The PDK used here is IHP SG13G2 with a modified .lib file: the timing, capacitance and power values were changed, while the .lef, .gds and wire RC files are unchanged. All results below are for the modified .lib, and differ from what the original PDK gives.

File: config.mk
export PLATFORM = ihp-sg13g2
export DESIGN_NAME = aes_key_sched_ctrl
export DESIGN_NICKNAME = d
export VERILOG_FILES = /design/src/rtl/aes_key_sched_ctrl.sv
export SDC_FILE = /design/constraint.sdc
export NUM_CORES = 1
export LEC_CHECK = 0
export BUFFER_PORTS_ARGS = -buffer_cell sg13g2_buf_2
export CORE_ASPECT_RATIO = 0.5
export CORE_UTILIZATION = 40
export CTS_BUF_LIST = sg13g2_buf_4 sg13g2_buf_8
export DETAILED_ROUTE_END_ITERATION = 10
export GPL_ROUTABILITY_DRIVEN = 0
export LIB_FILES = /design/modified/sg13g2_stdcell_typ_1p20V_25C.lib
export PLACE_DENSITY = 0.68
export SYNTH_ARGS = -nofsm -noshare
export SYNTH_HDL_FRONTEND = slang
export SYNTH_SLANG_ARGS = --single-unit
export TNS_END_PERCENT = 5
File: constraint.sdc
create_clock -name clk -period 1.1 [get_ports clk]
set_input_delay 0.11 -clock clk [delete_from_list [all_inputs] [get_ports clk]]
set_output_delay 0.11 -clock clk [all_outputs]
set_load 0.02 [all_outputs]
File: src/rtl/aes_key_sched_ctrl.sv
// AES-128 key-expansion sequencer: loads a cipher key and streams round keys
// 0..NUM_ROUNDS over a valid/ready port, using external SubWord/AddRcon logic.
module aes_key_sched_ctrl #(
  parameter int unsigned NUM_ROUNDS = 10
) (
  input  logic         clk,
  input  logic         rst_n,
  input  logic         start,
  input  logic         abort,
  input  logic [127:0] key_in,
  output logic         rk_valid,
  input  logic         rk_ready,
  output logic [127:0] round_key,
  output logic [3:0]   rk_index,
  output logic         busy,
  output logic         done,
  output logic [31:0]  sw_out,
  input  logic [31:0]  sw_in,
  output logic [3:0]   rc_index,
  output logic [31:0]  rc_data,
  input  logic [31:0]  rc_xored
);

  localparam logic [3:0] LAST_IDX = 4'(NUM_ROUNDS);

  typedef enum logic [0:0] {
    ST_IDLE   = 1'b0,
    ST_ACTIVE = 1'b1
  } state_t;

  state_t         state_r, state_s;
  logic [127:0]   round_key_r, round_key_s;
  logic [3:0]     rk_index_r, rk_index_s;
  logic           rk_valid_r, rk_valid_s;
  logic           busy_r, busy_s;
  logic           done_r, done_s;
  logic           hs_s;
  logic           last_s;
  logic [31:0]    w0_s, w1_s, w2_s, w3_s;
  logic [31:0]    n0_s, n1_s, n2_s, n3_s;

  assign w0_s = round_key_r[127:96];
  assign w1_s = round_key_r[95:64];
  assign w2_s = round_key_r[63:32];
  assign w3_s = round_key_r[31:0];

  // The temp word comes back from SubWord -> AddRcon; the rest is an XOR chain.
  assign n0_s = w0_s ^ rc_xored;
  assign n1_s = w1_s ^ n0_s;
  assign n2_s = w2_s ^ n1_s;
  assign n3_s = w3_s ^ n2_s;

  assign sw_out   = {w3_s[23:0], w3_s[31:24]};
  assign rc_index = rk_index_r;
  assign rc_data  = sw_in;

  assign hs_s   = rk_valid_r & rk_ready;
  assign last_s = (rk_index_r == LAST_IDX);

  // State register.
  always_ff @(posedge clk or negedge rst_n) begin
    if (!rst_n) begin
      state_r <= ST_IDLE;
    end else begin
      state_r <= state_s;
    end
  end

  // Next-state logic; abort wins over start and over a handshake.
  always_comb begin
    state_s = state_r;
    case (state_r)
      ST_IDLE: begin
        if (abort) begin
          state_s = ST_IDLE;
        end else if (start) begin
          state_s = ST_ACTIVE;
        end else begin
          state_s = ST_IDLE;
        end
      end
      ST_ACTIVE: begin
        if (abort) begin
          state_s = ST_IDLE;
        end else if (hs_s && last_s) begin
          state_s = ST_IDLE;
        end else begin
          state_s = ST_ACTIVE;
        end
      end
      default: state_s = ST_IDLE;
    endcase
  end

  // Next values of the registered outputs.
  always_comb begin
    round_key_s = round_key_r;
    rk_index_s  = rk_index_r;
    rk_valid_s  = rk_valid_r;
    busy_s      = busy_r;
    done_s      = 1'b0;
    case (state_r)
      ST_IDLE: begin
        if (abort) begin
          rk_valid_s = 1'b0;
          busy_s     = 1'b0;
        end else if (start) begin
          round_key_s = key_in;
          rk_index_s  = 4'd0;
          rk_valid_s  = 1'b1;
          busy_s      = 1'b1;
        end else begin
          rk_valid_s = 1'b0;
          busy_s     = 1'b0;
        end
      end
      ST_ACTIVE: begin
        if (abort) begin
          rk_valid_s = 1'b0;
          busy_s     = 1'b0;
        end else if (hs_s && last_s) begin
          rk_valid_s = 1'b0;
          busy_s     = 1'b0;
          done_s     = 1'b1;
        end else if (hs_s) begin
          round_key_s = {n0_s, n1_s, n2_s, n3_s};
          rk_index_s  = rk_index_r + 4'd1;
        end else begin
          round_key_s = round_key_r;
        end
      end
      default: begin
        rk_valid_s = 1'b0;
        busy_s     = 1'b0;
      end
    endcase
  end

  // Output registers.
  always_ff @(posedge clk or negedge rst_n) begin
    if (!rst_n) begin
      round_key_r <= 128'd0;
      rk_index_r  <= 4'd0;
      rk_valid_r  <= 1'b0;
      busy_r      <= 1'b0;
      done_r      <= 1'b0;
    end else begin
      round_key_r <= round_key_s;
      rk_index_r  <= rk_index_s;
      rk_valid_r  <= rk_valid_s;
      busy_r      <= busy_s;
      done_r      <= done_s;
    end
  end

  assign round_key = round_key_r;
  assign rk_index  = rk_index_r;
  assign rk_valid  = rk_valid_r;
  assign busy      = busy_r;
  assign done      = done_r;

endmodule

File: ihp-sg13g2_excerpts/config.mk
# From ihp-sg13g2/config.mk (excerpt)
# A value set with ?= is a default, which the design's own settings replace.
export DONT_USE_CELLS += \
sg13g2_lgcp_1 \
sg13g2_sighold \
sg13g2_slgcp_1 \
sg13g2_dfrbp_2
export CORE_MARGIN ?= 17.5
export PLACE_DENSITY ?= 0.65
export MIN_ROUTING_LAYER    ?= Metal2
export MAX_ROUTING_LAYER    ?= Metal5
File: ihp-sg13g2_excerpts/tech.lef
# From ihp-sg13g2/lef/sg13g2_tech.lef (excerpt)
LAYER Metal1
  TYPE ROUTING ;
  DIRECTION HORIZONTAL ;
  PITCH 0.42 ;
  WIDTH 0.16 ;
END Metal1
LAYER Metal2
  TYPE ROUTING ;
  DIRECTION VERTICAL ;
  PITCH 0.48 ;
  WIDTH 0.20 ;
END Metal2
LAYER Metal3
  TYPE ROUTING ;
  DIRECTION HORIZONTAL ;
  PITCH 0.42 ;
  WIDTH 0.20 ;
END Metal3
LAYER Metal4
  TYPE ROUTING ;
  DIRECTION VERTICAL ;
  PITCH 0.48 ;
  WIDTH 0.20 ;
END Metal4
LAYER Metal5
  TYPE ROUTING ;
  DIRECTION HORIZONTAL ;
  PITCH 0.42 ;
  WIDTH 0.20 ;
END Metal5
# From ihp-sg13g2/lef/sg13g2_stdcell.lef (excerpt)
SITE CoreSite
  CLASS CORE ;
  SIZE 0.48 BY 3.78 ;
END CoreSite
File: ihp-sg13g2_excerpts/setRC.tcl
# From ihp-sg13g2/setRC.tcl (excerpt)
# Resistance in kohm and capacitance in pF, per um of wire. Final timing uses extracted values instead.
set_layer_rc -layer Metal2 -resistance 2.53519E-03 -capacitance 1.69121E-04
set_layer_rc -layer Metal3 -resistance 1.54329E-03 -capacitance 1.82832E-04
set_layer_rc -layer Metal4 -resistance 6.31424E-04 -capacitance 1.66454E-04
set_layer_rc -layer Metal5 -resistance 6.84051E-04 -capacitance 8.57431E-05
set_wire_rc -signal -resistance 2.07259E-03 -capacitance 1.73072E-04
set_wire_rc -clock -resistance 2.48603E-03 -capacitance 1.44812E-04
File: ihp-sg13g2_excerpts/modified/cells.lib
/* Modified .lib (not the original IHP SG13G2 values) */
/* An excerpt, not the whole library; the values are the modified ones that the flow read. It holds,
   for a selection of cell families, the type with the most total area after synthesis of run 1.
   Some cells of the worst setup path after synthesis of run 1 are included. Delay tables are given
   for some arcs of that path, cut to the rows and columns near its slews and loads. Where several
   tables fit an arc's edges, the slowest sets its delay; tables that set no delay on this path are
   left out. The other tables are samples, cut to their first index points. Other cells, attributes
   and tables are omitted. */
/* /design/modified/sg13g2_stdcell_typ_1p20V_25C.lib (modified) */
library (sg13g2_stdcell_typ_1p20V_25C) {
  delay_model : table_lookup;
  capacitive_load_unit (1,pf);
  leakage_power_unit : "1pW";
  time_unit : "1ns";
  voltage_unit : "1V";
  nom_voltage : 1.2;
  power_lut_template (POWER_7x7ds1) {
    variable_1 : input_transition_time;
    variable_2 : total_output_net_capacitance;
  }
  lu_table_template (TIMING_DELAY_7x7ds1) {
    variable_1 : input_net_transition;
    variable_2 : total_output_net_capacitance;
  }
  power_lut_template (passive_POWER_7x1ds1) {
    variable_1 : input_transition_time;
  }
  cell (sg13g2_a21oi_1) {
    area : 9.072;
    cell_leakage_power : 103.029;
    pin (Y) {
      direction : "output";
      function : "!((A1*A2)+B1)";
      timing () {
        related_pin : "A2";
        timing_sense : negative_unate;
        timing_type : combinational;
        cell_rise (TIMING_DELAY_7x7ds1) {
          index_1 ("0.0186, 0.0966");
          index_2 ("0.001, 0.0234, 0.039");
          values ( \
            "0.0653851, 0.221877, 0.32939", \
            "0.0989182, 0.261368, 0.369049" \
          );
        }
      }
    }
    pin (A1) {
      direction : "input";
      capacitance : 0.00235086;
    }
    pin (A2) {
      direction : "input";
      capacitance : 0.0023786;
    }
    pin (B1) {
      direction : "input";
      capacitance : 0.00224507;
    }
  }
  cell (sg13g2_and2_1) {
    area : 9.072;
    cell_leakage_power : 188.526;
    pin (X) {
      direction : "output";
      function : "(A*B)";
      timing () {
        related_pin : "A";
        timing_sense : positive_unate;
        timing_type : combinational;
        cell_rise (TIMING_DELAY_7x7ds1) {
          index_1 ("0.0186, 0.0966");
          index_2 ("0.001, 0.0234");
          values ( \
            "0.0583418, 0.118872", \
            "0.0866687, 0.148056" \
          );
        }
      }
    }
    pin (A) {
      direction : "input";
      capacitance : 0.00264426;
    }
    pin (B) {
      direction : "input";
      capacitance : 0.00263756;
    }
  }
  cell (sg13g2_buf_1) {
    area : 7.2576;
    cell_leakage_power : 80.5314;
    pin (X) {
      direction : "output";
      function : "A";
      internal_power () {
        related_pin : "A";
        rise_power (POWER_7x7ds1) {
          index_1 ("0.0186, 0.0966");
          index_2 ("0.001, 0.0234, 0.039");
          values ( \
            "0.00977166, 0.0104728, 0.0104548", \
            "0.00930762, 0.00988228, 0.0100136" \
          );
        }
      }
    }
    pin (A) {
      direction : "input";
      capacitance : 0.00185598;
    }
  }
  cell (sg13g2_buf_2) {
    area : 9.072;
    pin (X) {
      direction : "output";
      function : "A";
      timing () {
        related_pin : "A";
        timing_sense : positive_unate;
        timing_type : combinational;
        cell_fall (TIMING_DELAY_7x7ds1) {
          index_1 ("0.0186, 0.0966");
          index_2 ("0.001, 0.0468, 0.078");
          values ( \
            "0.0555534, 0.111537, 0.143512", \
            "0.0885691, 0.145736, 0.177789" \
          );
        }
      }
    }
    pin (A) {
      direction : "input";
      capacitance : 0.00214779;
    }
  }
  cell (sg13g2_buf_4) {
    area : 14.5152;
    pin (X) {
      direction : "output";
      function : "A";
      timing () {
        related_pin : "A";
        timing_sense : positive_unate;
        timing_type : combinational;
        cell_rise (TIMING_DELAY_7x7ds1) {
          index_1 ("0.0186, 0.0966, 0.174");
          index_2 ("0.001, 0.0936");
          values ( \
            "0.0644851, 0.13329", \
            "0.102431, 0.172312", \
            "0.129283, 0.201414" \
          );
        }
      }
    }
    pin (A) {
      direction : "input";
      capacitance : 0.00303576;
    }
  }
  cell (sg13g2_buf_8) {
    area : 23.5872;
    pin (X) {
      direction : "output";
      function : "A";
      timing () {
        related_pin : "A";
        timing_sense : positive_unate;
        timing_type : combinational;
        cell_rise (TIMING_DELAY_7x7ds1) {
          index_1 ("0.0186, 0.0966");
          index_2 ("0.001, 0.1872");
          values ( \
            "0.0508421, 0.117127", \
            "0.0852474, 0.152602" \
          );
        }
      }
    }
    pin (A) {
      direction : "input";
      capacitance : 0.00702394;
    }
  }
  cell (sg13g2_dfrbpq_1) {
    area : 48.9888;
    cell_leakage_power : 464.57;
    pin (Q) {
      direction : "output";
      function : "IQ";
      timing () {
        related_pin : "CLK";
        timing_sense : non_unate;
        timing_type : rising_edge;
        cell_fall (TIMING_DELAY_7x7ds1) {
          index_1 ("0.0186, 0.0966, 0.174");
          index_2 ("0.0234, 0.039");
          values ( \
            "0.19448, 0.22667", \
            "0.229573, 0.261891", \
            "0.25306, 0.285342" \
          );
        }
      }
    }
    pin (CLK) {
      direction : "input";
      capacitance : 0.0026035;
      internal_power () {
        rise_power (passive_POWER_7x1ds1) {
          index_1 ("0.0186, 0.0966, 0.174");
          values ( \
            "0.0132562, 0.0127926, 0.0128243" \
          );
        }
      }
    }
    pin (D) {
      direction : "input";
      capacitance : 0.00133444;
    }
    pin (RESET_B) {
      direction : "input";
      capacitance : 0.00478146;
    }
    ff (IQ,IQN) {
      clear : "RESET_B'";
      clocked_on : "CLK";
      next_state : "D";
    }
  }
  cell (sg13g2_inv_1) {
    area : 5.4432;
    cell_leakage_power : 65.5233;
    pin (Y) {
      direction : "output";
      function : "!(A)";
      timing () {
        related_pin : "A";
        timing_sense : negative_unate;
        timing_type : combinational;
        cell_rise (TIMING_DELAY_7x7ds1) {
          index_1 ("0.0186, 0.0966, 0.174");
          index_2 ("0.001, 0.0234, 0.039");
          values ( \
            "0.0275567, 0.113762, 0.171704", \
            "0.0533768, 0.170688, 0.230938", \
            "0.0662755, 0.21578, 0.283058" \
          );
        }
      }
    }
    pin (A) {
      direction : "input";
      capacitance : 0.00263805;
    }
  }
  cell (sg13g2_mux2_1) {
    area : 18.144;
    cell_leakage_power : 238.949;
    pin (X) {
      direction : "output";
      function : "(!S*A0)+(S*A1)";
      timing () {
        related_pin : "S";
        timing_sense : negative_unate;
        timing_type : combinational;
        when : "(A0 * !A1)";
        cell_fall (TIMING_DELAY_7x7ds1) {
          index_1 ("0.0186, 0.0966");
          index_2 ("0.001, 0.0234");
          values ( \
            "0.209297, 0.309073", \
            "0.259708, 0.359375" \
          );
        }
      }
      internal_power () {
        related_pin : "S";
        rise_power (POWER_7x7ds1) {
          index_1 ("0.0186, 0.0966");
          index_2 ("0.001, 0.0234");
          values ( \
            "0.0102568, 0.0106868", \
            "0.0101535, 0.0105618" \
          );
        }
      }
    }
    pin (A0) {
      direction : "input";
      capacitance : 0.00211322;
    }
    pin (A1) {
      direction : "input";
      capacitance : 0.0021923;
    }
    pin (S) {
      direction : "input";
      capacitance : 0.00383824;
    }
  }
  cell (sg13g2_nand2_1) {
    area : 7.2576;
    cell_leakage_power : 122.681;
    pin (Y) {
      direction : "output";
      function : "!(A*B)";
      timing () {
        related_pin : "A";
        timing_sense : negative_unate;
        timing_type : combinational;
        cell_rise (TIMING_DELAY_7x7ds1) {
          index_1 ("0.0186, 0.0966, 0.174");
          index_2 ("0.001, 0.0234, 0.039");
          values ( \
            "0.01772, 0.067751, 0.101475", \
            "0.0340904, 0.10102, 0.135947", \
            "0.0422599, 0.12738, 0.166479" \
          );
        }
      }
    }
    pin (A) {
      direction : "input";
      capacitance : 0.00256848;
    }
    pin (B) {
      direction : "input";
      capacitance : 0.00265053;
    }
  }
  cell (sg13g2_nor2_1) {
    area : 7.2576;
    cell_leakage_power : 71.3142;
    pin (Y) {
      direction : "output";
      function : "!(A+B)";
    }
    pin (A) {
      direction : "input";
      capacitance : 0.00240214;
    }
    pin (B) {
      direction : "input";
      capacitance : 0.00230606;
    }
  }
  cell (sg13g2_nor2b_1) {
    area : 9.072;
    pin (Y) {
      direction : "output";
      function : "!(A+!B_N)";
      timing () {
        related_pin : "B_N";
        timing_sense : positive_unate;
        timing_type : combinational;
        cell_fall (TIMING_DELAY_7x7ds1) {
          index_1 ("0.0186, 0.0966, 0.174");
          index_2 ("0.001, 0.0234");
          values ( \
            "0.0583394, 0.11179", \
            "0.0914006, 0.14602", \
            "0.111923, 0.167514" \
          );
        }
      }
    }
    pin (A) {
      direction : "input";
      capacitance : 0.00230955;
    }
    pin (B_N) {
      direction : "input";
      capacitance : 0.00179008;
    }
  }
  cell (sg13g2_o21ai_1) {
    area : 9.072;
    cell_leakage_power : 102.578;
    pin (Y) {
      direction : "output";
      function : "!((A1+A2)*B1)";
      timing () {
        related_pin : "A1";
        timing_sense : negative_unate;
        timing_type : combinational;
        cell_rise (TIMING_DELAY_7x7ds1) {
          index_1 ("0.0186, 0.0966, 0.174");
          index_2 ("0.001, 0.0234");
          values ( \
            "0.0802098, 0.268352", \
            "0.114418, 0.307238", \
            "0.136661, 0.340518" \
          );
        }
      }
    }
    pin (A1) {
      direction : "input";
      capacitance : 0.00246123;
    }
    pin (A2) {
      direction : "input";
      capacitance : 0.00243864;
    }
    pin (B1) {
      direction : "input";
      capacitance : 0.00234303;
    }
  }
  cell (sg13g2_or2_1) {
    area : 9.072;
    cell_leakage_power : 182.683;
    pin (X) {
      direction : "output";
      function : "(A+B)";
      timing () {
        related_pin : "A";
        timing_sense : positive_unate;
        timing_type : combinational;
        cell_rise (TIMING_DELAY_7x7ds1) {
          index_1 ("0.0186, 0.0966, 0.174");
          index_2 ("0.001, 0.0234");
          values ( \
            "0.0484754, 0.105213", \
            "0.0804361, 0.137624", \
            "0.101047, 0.158983" \
          );
        }
      }
    }
    pin (A) {
      direction : "input";
      capacitance : 0.00199969;
    }
    pin (B) {
      direction : "input";
      capacitance : 0.00186067;
    }
  }
  cell (sg13g2_xnor2_1) {
    area : 14.5152;
    cell_leakage_power : 278.517;
    pin (Y) {
      direction : "output";
      function : "!(A^B)";
      timing () {
        related_pin : "A";
        timing_sense : non_unate;
        timing_type : combinational;
        cell_rise (TIMING_DELAY_7x7ds1) {
          index_1 ("0.0186, 0.0966");
          index_2 ("0.001, 0.0234, 0.039");
          values ( \
            "0.0799623, 0.27403, 0.40623", \
            "0.120449, 0.321317, 0.454052" \
          );
        }
      }
    }
    pin (A) {
      direction : "input";
      capacitance : 0.00601532;
    }
    pin (B) {
      direction : "input";
      capacitance : 0.00544449;
    }
  }
}
Results with the modified .lib:
* After elaboration in Yosys (flattened, before gate mapping)
Cells that the tools add are included.
Word-level totals: register bits 135, bits in latches 0, memory bits (writable) 0, memory bits (read-only) 0, input port bits 197, output and inout port bits 203, logic and storage cells 44, memories kept 0
Operators by class: add/sub/neg operators 1, multiply operators 0, divide/modulo/power cells 0, magnitude comparators 0, eq/ne operators 7, shifts and indexed selects 0, mux-type cells 23, bitwise gates (word level) 6, reductions and logical operators 2
Operators by type and width (count):
- 2-to-1 mux 128 bit | 5
- case mux 128 bit (2 select lines) | 1
- bitwise XOR 32 bit | 4
- 2-to-1 mux 4 bit | 5
- 2-to-1 mux 1 bit | 9
- != test 2 bit (second input constant) | 4
- case mux 4 bit (2 select lines) | 1
- AND reduction 5 bit | 1
- adder 4 x 1 -> 4 bit (second input constant) | 1
- equality test 4 bit (second input constant) | 1
- case mux 1 bit (2 select lines) | 2
- != test 3 x 2 -> 1 bit (second input constant) | 1
- != test 2 x 1 -> 1 bit (second input constant) | 1
- bitwise AND 1 bit | 1
- logical AND 1 bit | 1
- NOT 1 bit | 1

* Depth between registers and ports, before layout
Gate-level depths: netlist of run 1.
word-level depth 8, mapped depth 9, depth with buffers taken out 4

* Worst setup path before layout of run 1
OpenSTA, ideal clock, no wires.
path type reg-to-reg, start point register rk_index_r[1] (netlist: rc_index[1]), end point register round_key_r[64] (netlist: round_key[64]), setup time 0.119 ns, data arrival time 1.053 ns, required time 0.981 ns, path slack -0.072 ns, stages on the path, launching flop included 9, path buffers 4, clock period less this slack 1.172 ns, path through dfrbpq_1 > buf_2 > nor2b_1 > buf_4 > a21o_1 > a21oi_1 > buf_4 > buf_8 > mux2_1
On the way: longest elaborated chain between the ends 4
Ends and longest elaborated chain:
- start: declaration | line 33 | logic [3:0] rk_index_r, rk_index_s;
- start signal: assignment | line 149 | rk_index_r <= rk_index_s;
- equality test 4 bit | line 58 | assign last_s = (rk_index_r == LAST_IDX);
- logical AND 1 bit | line 121 | end else if (hs_s && last_s) begin
- != test 2 bit (no source line)
- AND reduction 5 bit (no source line)
- end signal: assignment | line 148 | round_key_r <= round_key_s;
- end: declaration | line 32 | logic [127:0] round_key_r, round_key_s;
No other way between the ends. A chain may end at the register's enable or synchronous reset.

* Worst setup path after layout of run 1
start point register rk_index_r[3] (netlist: rc_index[3]), end point register round_key_r[100] (netlist: round_key[100])
Same word-level chain as after synthesis.

* Cells and area after synthesis of run 1, for the excerpt's cell types
Instances and area:
- dfrbpq_1 | count 135, area of all instances 6613.5 um^2
- mux2_1 | count 95, area of all instances 1723.7 um^2
- buf_1 | count 232, area of all instances 1683.8 um^2
- a21oi_1 | count 133, area of all instances 1206.6 um^2
- nand2_1 | count 130, area of all instances 943.5 um^2
- xnor2_1 | count 64, area of all instances 929.0 um^2
- or2_1 | count 97, area of all instances 880.0 um^2
- buf_8 | count 33, area of all instances 778.4 um^2
- o21ai_1 | count 72, area of all instances 653.2 um^2
- nor2_1 | count 66, area of all instances 479.0 um^2
- and2_1 | count 35, area of all instances 317.5 um^2
- buf_2 | count 29, area of all instances 263.1 um^2
- buf_4 | count 16, area of all instances 232.2 um^2
- inv_1 | count 9, area of all instances 49.0 um^2
- nor2b_1 | count 5, area of all instances 45.4 um^2
- types not in the excerpt (10) | count 491, area of all instances 5575.0 um^2
- total | count 1642, area of all instances 22372.7 um^2

* Slew, load and delay along the worst setup path after synthesis of run 1
OpenSTA, ideal clock, no wires.
Start of the path: path type reg-to-reg, launch clock arrival 0.0000 ns
Arc by arc:
- dfrbpq_1 | pins CLK->Q, transitions rise->fall, input transition 0.0000 ns, load capacitance 0.0239 pF, arc delay 0.1872 ns, output arrival 0.1872 ns
- buf_2 | pins A->X, transitions fall->fall, input transition 0.0747 ns, load capacitance 0.0140 pF, arc delay 0.0954 ns, output arrival 0.2826 ns
- nor2b_1 | pins B_N->Y, transitions fall->fall, input transition 0.0328 ns, load capacitance 0.0029 pF, arc delay 0.0690 ns, output arrival 0.3516 ns
- buf_4 | pins A->X, transitions fall->fall, input transition 0.0237 ns, load capacitance 0.0201 pF, arc delay 0.0711 ns, output arrival 0.4226 ns
- a21o_1 | pins A2->X, transitions fall->fall, input transition 0.0277 ns, load capacitance 0.0023 pF, arc delay 0.1286 ns, output arrival 0.5512 ns
- a21oi_1 | pins A2->Y, transitions fall->rise, input transition 0.0310 ns, load capacitance 0.0032 pF, arc delay 0.0859 ns, output arrival 0.6372 ns
- buf_4 | pins A->X, transitions rise->rise, input transition 0.0655 ns, load capacitance 0.0408 pF, arc delay 0.1172 ns, output arrival 0.7543 ns
- buf_8 | pins A->X, transitions rise->rise, input transition 0.0530 ns, load capacitance 0.0387 pF, arc delay 0.0795 ns, output arrival 0.8338 ns
- mux2_1 | pins S->X, transitions rise->fall, input transition 0.0310 ns, load capacitance 0.0013 pF, arc delay 0.2188 ns, output arrival 1.0527 ns
End of the path: data arrival time 1.0527 ns, required time 0.9808 ns, path slack -0.0718 ns

Results with the modified .lib:
==> results of run 1 <==
registers in the layout, indices dropped and copies added, names as in the netlist:
signal,flops
state_r,1
rc_index,4
round_key,128
done,1
busy,1
final cells by class:
class,instances,area [sq um]
Fill cell,3311,27100
Timing Repair Buffer,738,6600
Clock buffer,49,1160
Sequential cell,135,6630
Inverter,9,49.0
Multi-Input combinational cell,1186,12800
Clock inverter,8,43.5
kinds of logic after synthesis:
| kind of cell | share of synthesized area, % |
|---|---|
| and+or+nand+nor | 25.5 |
| AOI/OAI and AO/OA | 17.2 |
| buffers and inverters | 13.8 |
| DFF | 29.6 |
| xor gates and xnor gates | 6.23 |
| muxes | 7.70 |
metal layers:
metal | track usage (%) | vias up | part of all wire, %
Metal3 | 13.7 | 443 | 36
Metal2 | 28.7 | 6075 | 59
Metal4 | 0.107 | 0 | 4.3
Metal1 | - | 6620 | -
Metal5 | 0 | - | 0
critical path, delay by kind of cell (launching register included):
family	cells	cell delay, ns
flip-flops	1	0.16
buffers and inverters	2	0.24
AO/OA/AOI/OAI	2	0.25
multiplexers	1	0.22
AND/OR/NAND/NOR	1	0.14
what timing repair did:
action | CTS | global route
pin swaps | 4 | 19
setup buffers | 1 | 11
resized for setup | 47 | 58
setup endpoints to repair | 91 | 124
worst max-delay path by stage:
stage	from	cells after the start	endpoint	slack, ns
finish	rc_index[3]	6	round_key[100]	-0.01
global route	rc_index[3]	7	round_key[0]	-0.07
CTS	state_r	6	round_key[68]	-0.03
detailed placement	rc_index[3]	6	round_key[100]	-0.13
global placement	busy	6	round_key[126]	-0.17
floorplan	rc_index[1]	8	round_key[64]	-0.004
power by group:
| part | total, mW | switching, mW | internal [mW] |
|---|---|---|---|
| combinational | 12.0 | 5.00 | 7.03 |
| sequential | 11.2 | 0.950 | 10.2 |
| clock | 7.23 | 1.63 | 5.59 |
| total | 30.4 | 7.58 | 22.8 |
placed cells by master (no fill, tap or decap):
cell,n
xor2_1,32
nand4_1,33
a21o_2,1
a21oi_2,8
xnor2_1,64
nand2_2,1
a21o_1,63
nand2_1,129
and2_1,35
nor4_2,4
buf_16,3
buf_4,21
mux2_1,95
a21oi_1,125
nor4_1,29
a22oi_1,65
a221oi_1,32
inv_1,17
dfrbpq_1,126
nor2b_2,2
buf_8,64
or2_1,97
o21ai_1,72
buf_2,404
dfrbpq_2,9
buf_1,295
nand2b_1,97
nand3b_1,64
nor2b_1,3
nor2_1,66
nand3_1,69
==> impl_results.md, run 1 <==
* Cell area after technology mapping at around 0.022 sq mm
* Slowest CP cell: mux2_1
* Most common cell in the netlist: buf_1
* Synthesized netlist cell count at 1642
* Tap cell count at 0
* Wire length on Metal3 at ~22000 um
* Antenna Violating Nets Remaining at 0
* Total via count after detailed routing at ~13000
* Number of I/O pins at 400
* Fraction of post-synthesis cell area in the top cell type by area at 29.6%
* Total number of clock tree sinks at ~140
* Violations in the final reports: max-fanout violations, negative setup slack
* Post-synthesis sequential area ratio at just under 30%
* TritonCTS clock tree: done
* Type of the most critical hold path: input pin to register
* Synth cell types at 25
* Largest buffer count on any clock path at 3
* Post-detailed-route via-to-cell ratio at about 6.2
* Post-route Metal2 wirelength at between 30000 and 40000 um
* Share of post-route cells with drive strength above 1 at 24.3%
* Final std cell area, no fill at about 0.027 sq mm
* Cell total after placement at ~2000
* Number of warnings reported in the yosys synthesis log at 1
* Main area contributors after synthesis: dfrbpq_1 30%, mux2_1 7.7%, buf_1 7.5%
* Leading cell types by count after synthesis: 232 x buf_1, 135 x dfrbpq_1, 133 x a21oi_1, 130 x nand2_1
* Post-synth top flop: dfrbpq_1
* Die ar. at approximately 0.075 sq mm
* Clock root buffer: buf_8
* Number of antenna repair diodes at 0
* Worst hold path endpoint: busy
* Total number of placement rows at 43
* Critical path data required time at roughly 1.3 ns
* Setup slack, reg-to-reg at -0.01 ns
* Result of the run: finished, violations left
* Top cell type by total area after synthesis: dfrbpq_1
* Max_cap viols at 0
* Die Height at 202 um
* All-layer global routing usage at 10.2%
* Final instance count without filler cells at 2125
* RSZ-0062 raised after global routing: true
* CP arrival at 1.26 ns
* Post-Syn Area per Cell at ~14 sq um
* Number of global-route vias before repair at around 13000
* First-pass GRT wire length at ~91000 um
* Critical path endpoint category: register
* # port buffers at 335
* Aggregate negative setup slack at -0.0212 ns
* Areal power density over the cells at between 1000 and 1500 mW/mm^2
* Horizontal die dimension at about 370 um
* Worst-case reg-to-reg path depth at 6
* Total design power at between 30 and 40 mW
* DRC at 0
* Endpoint of the most critical register-to-register path: round_key[100]
* Growth of design area from synthesis to finish at 21.8%
* Kind of start point of the critical path: register
* Synth Register Bits at ~140
* DR WL Metal4 at 2620 um
* Static power due to leakage at between 1500 and 2000 nW
* Max-fanout violation count at 1
* Final number of setup-violating endpoints at 2
* Transition at the pin with the smallest max-transition slack at roughly 0.25 ns
* Fraction of the cycle the final worst path needs at 101%
* Post-placement worst setup slack at -0.134 ns
* Num CTS Buffers at 49
* Minimum setup slack in the final design at -0.0116 ns
* Violation count after the first detailed-route iteration at about 710
* Largest voltage drop on the vdd net at ~32000 uV
* Clock network latency to the later pin of the worst-skew pair at around 0.26 ns
* Wirelength, routed at between 60000 and 70000 um
* Max transition margin at about 90%
* Post-detail-place hpwl at around 49000 um
* Critical Path, Cell by Cell: nor2b_2, buf_2, buf_2, a21oi_1, mux2_1, a21o_1
* Effective utilization at floorplan at roughly 41%
* Core region area at about 0.054 sq mm
* Final number of max-transition violations at 0
* Number of antenna violations at the first check in global routing at 0
* Worst hold-check slack at about 0.10 ns
* Drt pass-1 iters at 5
* Nets at ~2300
* Post-route clock skew at around 0.0096 ns
* H-Tree Level Count at 5
* Maximum number of pins on one net before global-route repair at 17
* DP Area at ~0.025 sq mm
* R2r startpoint: rc_index[3]
* Cts-stage hold buffer count at 0
* Crit path time final at about 1.1 ns
* Number of instances on the worst hold path at 3
* Number of failing hold endpoints at the final stage at 0
* Worst hold start: start
* WS Path Type: register to register
* Highest clock rate at 0.900 GHz
* Largest fanout on the critical path at 7
* Clock-pin slew on the worst setup and hold paths at approximately 0.02 ns
* Congestion Overflow GR at 0
* Average wire per cell in the routed design at approximately 29 um
* Final core utilization at about half
* Net count of the mapped netlist at ~1800
* Largest stage delay on the critical path at about 0.22 ns
* CP dominant cell by count: buf_2
Power figures use the tool's default switching activity.
==> run 2: changes to the inputs <==
--- a/config.mk
+++ b/config.mk
@@ -6,7 +6,7 @@
 export NUM_CORES = 1
 export LEC_CHECK = 0
 export BUFFER_PORTS_ARGS = -buffer_cell sg13g2_buf_2
-export CORE_ASPECT_RATIO = 0.5
+export CORE_ASPECT_RATIO = 1.5
 export CORE_UTILIZATION = 40
 export CTS_BUF_LIST = sg13g2_buf_4 sg13g2_buf_8
 export DETAILED_ROUTE_END_ITERATION = 10
Results with the modified .lib:
==> run 2 against run 1 <==
Compared with the run above:
- the run still ends with max-fanout violations, negative setup slack unresolved
- clock skew increased by 0.00051 ns
- via count increased by 2.0%
- register-to-register slack hardly changed
- die area down 0.89%
- hold slack better by 0.0097 ns
==> impl_results.md, run 2 (same netlist as run 1, synthesis figures left out) <==
* Static power due to leakage at 1550 nW (was 1500 nW)
* RSZ-0062 raised after global routing: true (unchanged)
* Total number of placement rows at 76 (was 43)
* Total design power at 30.6 mW (was 30.4 mW)
* Antenna Violating Nets Remaining at 0 (unchanged)
* Max transition margin at 88.1% (was 90.2%)
* Post-route Metal2 wirelength at 33000 um (was 36000 um)
* Kind of cell adding the most delay to the critical path: compound AO/OA/AOI/OAI gates (unchanged)
* Areal power density over the cells at 1120 mW/mm^2 (about the same)
* Largest register FFs at 128 (unchanged)
* Transition at the pin with the smallest max-transition slack at 0.297 ns (was 0.246 ns)
* Post-detail-place hpwl at 52600 um (was 48900 um)
* Most frequent standard cell in the layout excluding fill and tap cells: buf_2 (unchanged)
* Max-fanout violation count at 1 (unchanged)
* DR WL Metal4 at 4240 um (was 2620 um)
* Result of the run: finished, violations left (unchanged)
* Num CTS Buffers at 49 (unchanged)
* First-pass GRT wire length at 96400 um (was 91500 um)
* Clock network latency to the later pin of the worst-skew pair at 0.27 ns (was 0.26 ns)
* Core region area at 0.0553 sq mm (was 0.0543 sq mm)
* Total via count after detailed routing at 13400 (was 13100)
* Nets at 2347 (was 2316)
* Clock root buffer: buf_8 (unchanged)
* Violations in the final reports: max-fanout violations, negative setup slack (unchanged)
* Share of post-route cells with drive strength above 1 at 24.9% (was 24.3%)
* R2r startpoint: rc_index[1] (was rc_index[3])
* TritonCTS clock tree: done (unchanged)
* Max_cap viols at 0 (unchanged)
* Worst hold-check slack at 0.111 ns (was 0.101 ns)
* Clock-pin slew on the worst setup and hold paths at 0.02 ns (about the same)
* Critical path buffers and inverters at 1 (was 2)
* Wire length on Metal3 at 27900 um (was 22100 um)
* Top library cells by usage in the layout, fill and taps aside: 419 x buf_2, 311 x buf_1, 128 x nand2_1, 128 x dfrbpq_1, 118 x a21oi_1 (was 404 x buf_2, 295 x buf_1, 129 x nand2_1)
* Final number of setup-violating endpoints at 8 (was 2)
* Largest fanout on the critical path at 8 (was 7)
* Critical Path, Cell by Cell: nor2b_2, buf_1, a21oi_1, mux2_1, a21o_1 (was nor2b_2, buf_2, buf_2, a21oi_1, mux2_1, a21o_1)
* # port buffers at 335 (unchanged)
* Fraction of the cycle the final worst path needs at 102% (was 101%)
* Largest stage delay on the critical path at 0.24 ns (was 0.22 ns)
* Total number of clock tree sinks at 135 (unchanged)
* Critical path endpoint category: register (unchanged)
* Effective utilization at floorplan at 40.5% (was 41.2%)
* Largest buffer count on any clock path at 3 (unchanged)
* Minimum setup slack in the final design at -0.0261 ns (was -0.0116 ns)
* Violation count after the first detailed-route iteration at 895 (was 706)
* Endpoint of the most critical register-to-register path: round_key[114] (was round_key[100])
* H-Tree Level Count at 5 (unchanged)
* Number of global-route vias before repair at 13200 (was 12700)
* Number of failing hold endpoints at the final stage at 0 (unchanged)
* Horizontal die dimension at 228 um (was 369 um)
* Stages on worst setup path at 5 (was 6)
* WS Path Type: register to register (unchanged)
* Number of antenna violations at the first check in global routing at 0 (unchanged)
* Post-detailed-route via-to-cell ratio at 6.22 (was 6.18)
* CP startpoint: rc_index[1] (was rc_index[3])
* Number of antenna repair diodes at 0 (unchanged)
* Wirelength, routed at 65100 um (was 60800 um)
* Critical path data required time at 1.26 ns (was 1.25 ns)
* Die ar. at 0.0741 sq mm (was 0.0747 sq mm)
* Tap cell count at 0 (unchanged)
* Crit path time final at 1.13 ns (was 1.11 ns)
* DRC at 0 (unchanged)
* Growth of design area from synthesis to finish at 22.6% (was 21.8%)
* Drt pass-1 iters at 4 (was 5)
* Cts-stage hold buffer count at 0 (unchanged)
* Die Height at 325 um (was 202 um)
* Highest clock rate at 0.888 GHz (was 0.900 GHz)
* Worst-case reg-to-reg path depth at 5 (was 6)
* Congestion Overflow GR at 0 (unchanged)
* CP arrival at 1.28 ns (was 1.26 ns)
* Number of I/O pins at 400 (unchanged)
* Setup slack, reg-to-reg at -0.03 ns (was -0.01 ns)
* Post-route clock skew at 0.0102 ns (was 0.00965 ns)
* Number of fill cells in the layout at 3356 (was 3311)
* Maximum number of pins on one net before global-route repair at 17 (unchanged)
* End point of the critical path: round_key[114] (was round_key[100])
* Type of the most critical hold path: input pin to register (unchanged)
* Slowest CP cell: mux2_1 (unchanged)
* Average wire per cell in the routed design at 30.2 um (was 28.6 um)
* Final number of max-transition violations at 0 (unchanged)
* All-layer global routing usage at 11.3% (was 10.2%)
* Kind of start point of the critical path: register (unchanged)
* Largest voltage drop on the vdd net at 24400 uV (was 31700 uV)
run 2: worst min-delay path by stage:
stage / depth (start not counted) / slack [ns] / start / endpoint
CTS: 3 / 0.08 / key_in[122] / round_key[122]
global placement: 0 / 0.22 / sw_in[0] / rc_data[0]
global route: 4 / 0.07 / key_in[39] / round_key[39]
finish: 4 / 0.11 / key_in[39] / round_key[39]
detailed placement: 0 / 0.22 / sw_in[0] / rc_data[0]
floorplan: 0 / 0.20 / rst_n / busy
run 2: area by class of cell:
cell class | count | area [sq um] | area share [%]
clock buffer | 49 | 1160 | 4.21
clock inverter | 8 | 43.5 | 0.159
inverter | 9 | 49.0 | 0.179
multi-input combinational | 1186 | 12800 | 46.6
sequential | 135 | 6630 | 24.2
timing repair buffer | 769 | 6770 | 24.7
run 2: repair_timing:
item	CTS	global route
gates resized for setup	46	63
pin swaps	10	29
endpoints found under the setup margin	108	126
setup buffers	7	8
run 2: through the flow:
stage               utilization, %  instance area, sq um  setup WS [ns]  cells  setup TNS [ns]
floorplan                        -                 22400       -0.00427   1642         -0.0963
global placement              46.3                 25600         -0.202   2084           -8.34
detailed placement            46.3                 25600         -0.219   2084          -11.46
CTS                           48.9                 27000        -0.0186   2148         -0.0872
global route                  49.6                 27400        -0.0683   2156           -2.69
finish                        49.6                 27400        -0.0261   2156         -0.0833
run 2: routing by layer:
metal   global-route usage (%)  up-vias  part of all wire (%)
Metal4                   0.862        0                   6.5
Metal5                       0        -                     0
Metal1                       -     6687                     -
Metal3                    17.2      522                    43
Metal2                    28.2     6194                    51
run 2: power by group:
group          switching (mW)  total, mW  internal [mW]
clock network            1.67       7.26           5.59
logic                    5.10       12.1           7.04
registers               0.974       11.2           10.2
total                    7.75       30.6           22.8
run 2: worst min-delay path, delay by kind of cell:
| kind | cells | cell delay, ns |
|---|---|---|
| buffers and inverters | 1 | 0.05 |
| AO/OA/AOI/OAI | 1 | 0.05 |
| AND/OR/NAND/NOR | 2 | 0.11 |
